==> src/rtl/ring_arb_pkg.sv <==
// Shared types and helpers for the ring round-robin arbiter.
// Helpers work on a fixed ARB_MAXN-wide vector; callers zero-extend their
// N-bit vectors in and size-cast the result back.
package ring_arb_pkg;

  localparam int ARB_MAXN = 32;

  typedef enum logic {ARB_IDLE, ARB_BUSY} arb_state_t;

  // Rotate the low n bits of v left by one; bit n-1 wraps to bit 0.
  function automatic logic [ARB_MAXN-1:0] onehot_rotl(input logic [ARB_MAXN-1:0] v,
                                                      input int unsigned n);
    logic [ARB_MAXN-1:0] mask;
    mask = (n >= ARB_MAXN) ? '1 : ((ARB_MAXN'(1) << n) - ARB_MAXN'(1));
    return ((v << 1) | (v >> (n - 1))) & mask;
  endfunction

  // Binary index of the set bit of a one-hot vector; 0 for an all-zero vector.
  function automatic int unsigned onehot2bin(input logic [ARB_MAXN-1:0] v);
    int unsigned b;
    logic [ARB_MAXN-1:0] t;
    b = 0;
    for (int i = 0; i < ARB_MAXN; i++) begin
      t = v >> i;
      if (t[0]) b = unsigned'(i);
    end
    return b;
  endfunction

endpackage

==> src/rtl/ring_rr_pick.sv <==
// Combinational round-robin pick: first set req bit at or above the one-hot
// ptr, wrapping past N-1 to 0. The request vector is duplicated; the low copy
// is masked to slots at/above ptr, so the lowest set bit of the doubled word
// is either the in-order winner or, if none, the wrapped winner in the high copy.
module ring_rr_pick #(
  parameter int N = 4
) (
  input  logic [N-1:0] req,
  input  logic [N-1:0] ptr,
  output logic [N-1:0] win
);

  localparam int W2 = 2 * N;

  logic [W2-1:0] dbl;
  logic [W2-1:0] iso;

  // ~(ptr - 1) keeps the ptr slot and everything above it.
  assign dbl = {req, req & ~(ptr - N'(1))};
  // Isolate the lowest set bit.
  assign iso = dbl & (~dbl + W2'(1));
  assign win = iso[N-1:0] | iso[W2-1:N];

endmodule

==> src/rtl/ring_rr_arbiter.sv <==
// Round-robin arbiter with a one-hot rotating priority pointer. The winner
// keeps the grant until it releases or drops its request; the pointer then
// moves to one past the winner. One IDLE cycle always separates grants.
// Optional feature macro: ARB_TIMEOUT_EN adds a hold counter that force-revokes
// a grant after HOLD_MAX BUSY cycles and pulses timeout.
// Note: the owner's release pulse is on port "rel" ("release" is a reserved word).
module ring_rr_arbiter
  import ring_arb_pkg::*;
#(
  parameter  int N        = 4,
  parameter  int HOLD_MAX = 16,
  localparam int IDW      = $clog2(N)
) (
  input  logic           clk,
  input  logic           rst,
  input  logic [N-1:0]   req,
  input  logic           rel,
  output logic [N-1:0]   gnt,
  output logic           gnt_valid,
  output logic [IDW-1:0] gnt_id,
  output logic [N-1:0]   ptr,
  output logic           timeout
);

  if (N < 2 || HOLD_MAX < 1) begin : g_param_check
    $error("ring_rr_arbiter: N must be >= 2 and HOLD_MAX >= 1");
  end

  arb_state_t     state, state_nxt;
  logic [N-1:0]   win;
  logic [N-1:0]   gnt_nxt;
  logic [N-1:0]   ptr_nxt;
  logic [IDW-1:0] id_nxt;
  logic           busy;
  logic           owner_drop;
  logic           forced;
  logic           revoke;

  ring_rr_pick #(.N(N)) u_pick (
    .req (req),
    .ptr (ptr),
    .win (win)
  );

  assign busy       = (state == ARB_BUSY);
  assign owner_drop = ((gnt & req) == '0);

`ifdef ARB_TIMEOUT_EN
  localparam int CW = $clog2(HOLD_MAX + 1);

  logic [CW-1:0] hold_cnt;
  logic          tmo_q;

  // The cycle in which the count would reach HOLD_MAX is the last one allowed.
  assign forced = busy && (hold_cnt == CW'(HOLD_MAX - 1));

  // Hold counter: zero while idle so it starts at 0 on entry to BUSY.
  always_ff @(posedge clk or negedge rst) begin
    if (!rst)       hold_cnt <= '0;
    else if (!busy) hold_cnt <= '0;
    else            hold_cnt <= hold_cnt + CW'(1);
  end

  // Timeout pulse only when the counter, not the owner, ended the grant.
  always_ff @(posedge clk or negedge rst) begin
    if (!rst) tmo_q <= 1'b0;
    else      tmo_q <= forced && !rel && !owner_drop;
  end

  assign timeout = tmo_q;
`else
  assign forced  = 1'b0;
  assign timeout = 1'b0;
`endif

  assign revoke = busy && (rel || owner_drop || forced);

  // Next-state, next grant and pointer update.
  always_comb begin
    state_nxt = state;
    gnt_nxt   = gnt;
    id_nxt    = gnt_id;
    ptr_nxt   = ptr;
    case (state)
      ARB_IDLE: begin
        if (|req) begin
          state_nxt = ARB_BUSY;
          gnt_nxt   = win;
          id_nxt    = IDW'(onehot2bin(ARB_MAXN'(win)));
        end
      end
      ARB_BUSY: begin
        if (revoke) begin
          state_nxt = ARB_IDLE;
          gnt_nxt   = '0;
          id_nxt    = '0;
          ptr_nxt   = N'(onehot_rotl(ARB_MAXN'(gnt), N));
        end
      end
      default: begin
        state_nxt = ARB_IDLE;
        gnt_nxt   = '0;
        id_nxt    = '0;
      end
    endcase
  end

  // State, grant and pointer registers; reset drops any grant immediately.
  always_ff @(posedge clk or negedge rst) begin
    if (!rst) begin
      state     <= ARB_IDLE;
      gnt       <= '0;
      gnt_valid <= 1'b0;
      gnt_id    <= '0;
      ptr       <= N'(1);
    end else begin
      state     <= state_nxt;
      gnt       <= gnt_nxt;
      gnt_valid <= |gnt_nxt;
      gnt_id    <= id_nxt;
      ptr       <= ptr_nxt;
    end
  end

endmodule

==> config.mk <==
export PLATFORM = asap7
export DESIGN_NAME = ring_rr_arbiter
export DESIGN_NICKNAME = d
export VERILOG_FILES = /design/src/rtl/ring_arb_pkg.sv /design/src/rtl/ring_rr_pick.sv /design/src/rtl/ring_rr_arbiter.sv
export SDC_FILE = /design/constraint.sdc
export NUM_CORES = 1
export LEC_CHECK = 0
export BUFFER_PORTS_ARGS = -buffer_cell BUFx4_ASAP7_75t_R
export CAP_MARGIN = 20
export CORE_MARGIN = 1
export CORE_UTILIZATION = 54
export CORNER = BC
export CTS_CLUSTER_DIAMETER = 30
export CTS_CLUSTER_SIZE = 10
export DETAILED_ROUTE_END_ITERATION = 6
export PLACE_DENSITY = 0.8
export SYNTH_ARGS = -nofsm -noshare
export SYNTH_HDL_FRONTEND = slang
export SYNTH_SLANG_ARGS = --single-unit
==> constraint.sdc <==
# times in ps, capacitances in fF
create_clock -name clk -period 380 [get_ports clk]
set_input_delay 57 -clock clk [delete_from_list [all_inputs] [get_ports clk]]
set_output_delay 57 -clock clk [all_outputs]
set_load 3 [all_outputs]
==> flow_summary.toml, run 1 <==
[placement]
globalplace.congestion = 0.511
estimated_wirelength_of_the_detail_placed_design_um = 164
count_of_input_and_output_buffers = 17

[global_routing]
grt_pass1_vias = 762
globalRoute.totalOverflow = 0
global_route.usage.total_pct = 6.52
grt_max_degree = 13
grt_pass1_wl_um = 341

[yosys]
synthesis.area_sq_um = 10.7
synth-seq-cells = 12
synth_top_cell_area_share_pct = 42.5
dominant_combinational_cell_family_by_area_after_synthesis = "compound AO/OA/AOI/OAI gates"
post_synth_and_or_nand_nor_area_fraction_pct = 17.4
synth.yosys.seq_area_share_pct = 42.5
predominant_post_synthesis_flop_cell = "DFFASRHQNx1_ASAP7_75t_R"
yosys.area_share.xor_xnor_pct = 4.50
synth_top_cell_by_area = "DFFASRHQNx1_ASAP7_75t_R"
synthesized_area_fraction_occupied_by_ao_oa_aoi_and_oai_cells_pct = 26.0
asyncSetResetFlopFracSynth_pct = 100
yosysWarnings = 1
synth.lib_cells_used.distinct = 22
synth_fa_ha_area_share_pct = 0
synth.area.top_cells = "DFFASRHQNx1_ASAP7_75t_R 43%, INVx1_ASAP7_75t_R 6.9%, OA21x2_ASAP7_75t_R 6.7%"
post_synth_inst_count = 80
postSynthAreaPerCell_sq_um = 0.134

[clocking]
cts.path.max_buffers = 2
clock-sinks = 12
cts-resized-gates = 0
numCtsBuffers = 3
htree_num_levels = 1
cts_setup_buffers = 0
cts_hold_buffers = 0
library_cell_used_as_clock_root_buffer = "BUFx2_ASAP7_75t_R"
tritoncts = "done"
clock_slew_seen_by_the_registers_of_the_worst_setup_and_hold_paths_ps = 16
clk_latency_ps = 30

[worst_setup_path]
worst_r2r_endpoint = "gnt_valid"
worstReg2RegStart = "ptr[0]"
critPathMaxFanout = 6
worst_setup_path_end_kind = "flop"
worst_r2r_path_depth = 6
arrival_ps = 213
worst-endpoint-required_ps = 397
crit_path_start_kind = "flop"
critical_path_class = "flop to flop"
register_to_register_setup_slack_ps = 184

[power]
power.density_cell_area_mw_per_mm2 = 25700
max-vdd-ir-drop_v = 0.00673
p_leak_nw = 7.04

[detailed_routing]
first_iter_violations = 53
dr.pass1.iters = 2
final_wirelength_um = 209
detailroute.via_count = 853
remaining_drc_errors = 0
wire_per_inst_um = 1.48
ant_nets = 0
route.detailed.vias_per_inst = 6.05

[floorplanning]
start_util_pct = 56.6
floorplan.die_area_sq_um = 41.6
die_h_um = 6.45
die_w_um = 6.45
coreArea_sq_um = 18.9
rows = 16
num_io_pins = 19

[run_status]
outcome = "completed"

[layout]
design.final.nets = 118
insertedDiodeCount = 0
top_library_cells_by_usage_in_the_layout_fill_and_taps_aside = "17 x INVx1_ASAP7_75t_R, 17 x BUFx4_ASAP7_75t_R, 12 x DFFASRHQNx1_ASAP7_75t_R, 12 x TIEHIx1_ASAP7_75t_R, 7 x OA21x2_ASAP7_75t_R"
syn2layout_area_growth_pct = 29.7
final_layout_size_suffix_gt1_share_pct = 36.7
finish.utilization_pct = 73.5

[sta]
total_negative_slack_for_setup_checks_ps = 0
worstMarginPinSlew_ps = 75.3
rsz0062_at_grt = "no"
timing_max_transition_violations_final = 0
period_needed_ps = 196
timing.clock.skew_ps = 1.93
timing.final.setup_violations = 0
max-slew-margin-rel_pct = 76.5
clock.fmax_ghz = 5.11
final_cycle_share_pct = 51.5
final-hold-violation-count = 0

[flow_run]
drv_cap = 0

[hold_path]
worst_hold_path_type = "input pin to async pin"
==> flip-flops by register name, indices dropped and copies added (netlist names) <==
name,flops
gnt_id,2
ptr,4
busy,1
gnt_valid,1
gnt,4
==> worst max path at each step <==
| stage | from | endpoint | slack (ps) |
|---|---|---|---|
| after global routing | ptr[0] | gnt_valid | 181 |
| after global placement | req[0] | gnt_valid | 181 |
| after detailed placement | req[0] | gnt_id[1] | 178 |
| after CTS | ptr[0] | gnt_valid | 185 |
| final | ptr[0] | gnt_valid | 184 |
| after floorplan | ptr[0] | gnt_id[1] | 196 |
==> stage by stage <==
step           power, mW  instance area [sq um]  instances  setup slack, ps  hold slack, ps
2_1_floorplan      0.282                   11.2         91              196            31.2
3_3_place_gp       0.332                   13.7        138              181            39.5
3_5_place_dp       0.333                   13.7        138              178            39.8
4_1_cts            0.358                   13.9        141              185            26.1
5_1_grt            0.369                   13.9        141              181            25.4
6_report           0.357                   13.9        141              184            26.0
==> synth_stat cells, drive strengths merged, types with 2 or more instances <==
library cell	n
INV	17
DFFASRHQN	12
OR3	8
OA21	7
AO21	6
OAI21	6
NAND2	4
XNOR2	3
AND2	2
AND3	2
AO221	2
AO22	2
BUF	2
==> where the power goes <==
group	internal (mW)	total, mW	switching, mW	leakage [nW]
clock network	0.0107	0.0254	0.0147	0.130
logic	0.129	0.229	0.100	5.56
registers	0.0785	0.103	0.0246	1.35
total	0.218	0.357	0.139	7.04
==> critical path, stage by stage (launching register included) <==
cell and delay, ps:
DFFASRHQNx1_ASAP7_75t_R 55, AND3x1_ASAP7_75t_R 28, XNOR2x2_ASAP7_75t_R 29, AO222x2_ASAP7_75t_R 28, AO21x1_ASAP7_75t_R 18, OAI21x1_ASAP7_75t_R 8
OR4x2_ASAP7_75t_R 16
==> cells by family (layout without fill, tap and decap cells) <==
family / count (synthesis) / after routing
xor gates and xnor gates: 3 / 3
AOI/OAI and AO/OA: 25 / 25
other: 2 / 13
and+or+nand+nor: 19 / 19
DFF: 12 / 12
buffers and inverters: 19 / 37
==> metal layers <==
layer	GRT usage, %	vias to the layer above	routed length (um)
M5	2.07	0	4
M7	0	-	0
M4	2.42	12	22
M1	-	311	-
M6	0	0	0
M2	14.6	463	79
M3	12.9	67	102
==> area by class of cell <==
class | count | area (sq um)
fillers | 95 | 5.02
repair buffers | 17 | 1.74
flip-flops and latches | 12 | 4.55
multi-input cells | 47 | 5.13
tie cells | 13 | 0.569
clock buffers | 3 | 0.219
inverters | 17 | 0.744
well taps | 32 | 0.933
No activity file was read; power rests on OpenSTA's default activity.
==> run 2, diff against run 1 <==
--- a/config.mk
+++ b/config.mk
@@ -7,13 +7,14 @@
 export LEC_CHECK = 0
 export BUFFER_PORTS_ARGS = -buffer_cell BUFx4_ASAP7_75t_R
 export CAP_MARGIN = 20
+export CORE_ASPECT_RATIO = 0.8
 export CORE_MARGIN = 1
-export CORE_UTILIZATION = 54
+export CORE_UTILIZATION = 53
 export CORNER = BC
 export CTS_CLUSTER_DIAMETER = 30
 export CTS_CLUSTER_SIZE = 10
 export DETAILED_ROUTE_END_ITERATION = 6
-export PLACE_DENSITY = 0.8
+export PLACE_DENSITY = 0.79
 export SYNTH_ARGS = -nofsm -noshare
 export SYNTH_HDL_FRONTEND = slang
 export SYNTH_SLANG_ARGS = --single-unit
==> constraint.sdc (replaced) <==
# times in ps, capacitances in fF
create_clock -name clk -period 180 [get_ports clk]
set_input_delay 27 -clock clk [delete_from_list [all_inputs] [get_ports clk]]
set_output_delay 27 -clock clk [all_outputs]
set_load 3 [all_outputs]
==> run 2 against run 1 <==
Compared with the run above: the flow now finishes with violations (setup timing); worst hold slack got worse by 20 ps; first-iteration DRC count decreased by 96%; sequential power increased by 95%; critical path depth unchanged; largest cell class unchanged; global-route usage increased by 1.1 points; highest routed layer unchanged.
==> flow_summary.toml, run 2 (synthesis gave the netlist of run 1 again) <==
[sta]
final-hold-violation-count = 0
max-slew-margin-rel_pct = 85.9
worst_hold_slack_ps = 6.48
period_needed_ps = 188
timing_max_transition_violations_final = 0
setup_ws_ps = -7.82
clock.fmax_ghz = 5.32
timing.clock.skew_ps = 2.04
timing.final.setup_violations = 3
final_cycle_share_pct = 104
worstMarginPinSlew_ps = 45.1
total_negative_slack_for_setup_checks_ps = -18.3
rsz0062_at_grt = "yes"

[floorplanning]
die_h_um = 6.02
floorplan.die_area_sq_um = 42.3
num_io_pins = 19
rows = 14
die_w_um = 7.02
coreArea_sq_um = 18.8
start_util_pct = 57.0

[run_status]
failed_checks = "setup timing"
outcome = "finished with violations"

[global_routing]
global_route.usage.total_pct = 7.59
grt_max_degree = 13
grt_pass1_vias = 868
grt_pass1_wl_um = 395
globalRoute.totalOverflow = 0

[power]
p_leak_nw = 8.22
power.density_cell_area_mw_per_mm2 = 57900
max-vdd-ir-drop_v = 0.0167

[detailed_routing]
ant_nets = 0
first_iter_violations = 2
dr_wl_m4_um = 29
dr.pass1.iters = 2
wire_per_inst_um = 1.64
detailroute.via_count = 945
remaining_drc_errors = 0
m3RoutedLength_um = 118
m2_length_um = 90
final_wirelength_um = 250
route.detailed.vias_per_inst = 6.22

[layout]
seqCellArea_sq_um = 4.55
reg.largest.list = "gnt: 4 flops, ptr: 4 flops, gnt_id: 2 flops"
num-fill-cells = 108
insertedDiodeCount = 0
design.final.nets = 132
multi_input_comb_area_sq_um = 5.15
final_layout_size_suffix_gt1_share_pct = 45.2
top_library_cells_by_usage_in_the_layout_fill_and_taps_aside = "17 x INVx1_ASAP7_75t_R, 17 x BUFx4_ASAP7_75t_R, 13 x BUFx3_ASAP7_75t_R"
syn2layout_area_growth_pct = 41.7

[worst_setup_path]
arrival_ps = 206
worst_setup_path_end_kind = "flop"
crit_path_start_kind = "flop"
worstReg2RegStart = "ptr[0]"
critPathMaxStageDelay_ps = 50
timing.critical_path.cells = "AND3x1 -> XNOR2x2 -> AO221x1 -> OR2x2 -> OA211x2 -> INVx1"
cp_num_buf_inv = 1
critPathMaxFanout = 4
register_to_register_setup_slack_ps = -8
critical_path_class = "flop to flop"
crit_start = "ptr[0]"
worst-endpoint-required_ps = 198
crit_slowest_cell = "DFFASRHQNx1_ASAP7_75t_R"
timing.critical_path.max_delay_family = "flip-flops"

[clocking]
clock-sinks = 12
htree_num_levels = 1
clk_latency_ps = 31
clock_slew_seen_by_the_registers_of_the_worst_setup_and_hold_paths_ps = 18
numCtsBuffers = 3
cts.path.max_buffers = 2
library_cell_used_as_clock_root_buffer = "BUFx2_ASAP7_75t_R"
tritoncts = "done"

[placement]
count_of_input_and_output_buffers = 17
estimated_wirelength_of_the_detail_placed_design_um = 199
preCtsSetupSlack_ps = -3.48
globalplace.congestion = 0.505

[flow_run]
drv_cap = 0

[hold_path]
worst_hold_path_type = "input pin to async pin"
run 2: cell types whose count changed in the layout (fill, tap and decap cells not counted), sizes merged:
cell	before	now
BUF	20	35
run 2: metrics by stage:
| stage | cell area (sq um) | cells | utilization [%] | power [mW] |
|---|---|---|---|---|
| final | 15.2 | 152 | 80.7 | 0.878 |
| after global routing | 15.2 | 152 | 80.7 | 0.902 |
| after CTS | 15.1 | 151 | 80.2 | 0.870 |
| after detailed placement | 14.6 | 146 | 77.7 | 0.787 |
| after global placement | 14.6 | 146 | 77.7 | 0.780 |
| after floorplan | 11.2 | 91 | - | 0.596 |
run 2: timing repair:
action,CTS,global route
setup buffers,0,1
setup endpoints to repair,3,4
pin swaps,1,1
hold buffers,1,0
endpoints found under the hold margin,12,0
gates resized for setup,0,1
cloned,0,0
run 2: where the power goes:
group / switching, mW / leakage (nW) / internal [mW]
Combinational: 0.255 / 6.59 / 0.339
Sequential: 0.0355 / 1.35 / 0.165
Clock: 0.0355 / 0.283 / 0.0473
run 2: layout make-up:
| class | instances | share of cell area (%) |
|---|---|---|
| clock buffers | 4 | 2.60 |
| inverters | 17 | 4.90 |
| multi-input cells | 47 | 33.9 |
| flip-flops and latches | 12 | 30.0 |
| well taps | 28 | 5.38 |
| tie cells | 13 | 3.75 |
| repair buffers | 31 | 19.4 |
run 2: worst paths after layout:
check	end	cells after the start
setup / recovery	gnt_id[1]	6
hold / removal	ptr[3]	2
setup reg to reg	gnt_id[1]	6
hold reg to reg	gnt[3]	1
max in group asynchronous	ptr[0]	2
min in group clk	gnt[2]	4
run 2: metal layers:
metal  part of all wire (%)  GRT usage (%)
M2                       36           16.2
M7                        0              0
M3                       47           14.8
M5                      4.8           2.95
M6                        0              0
M4                       12           3.25
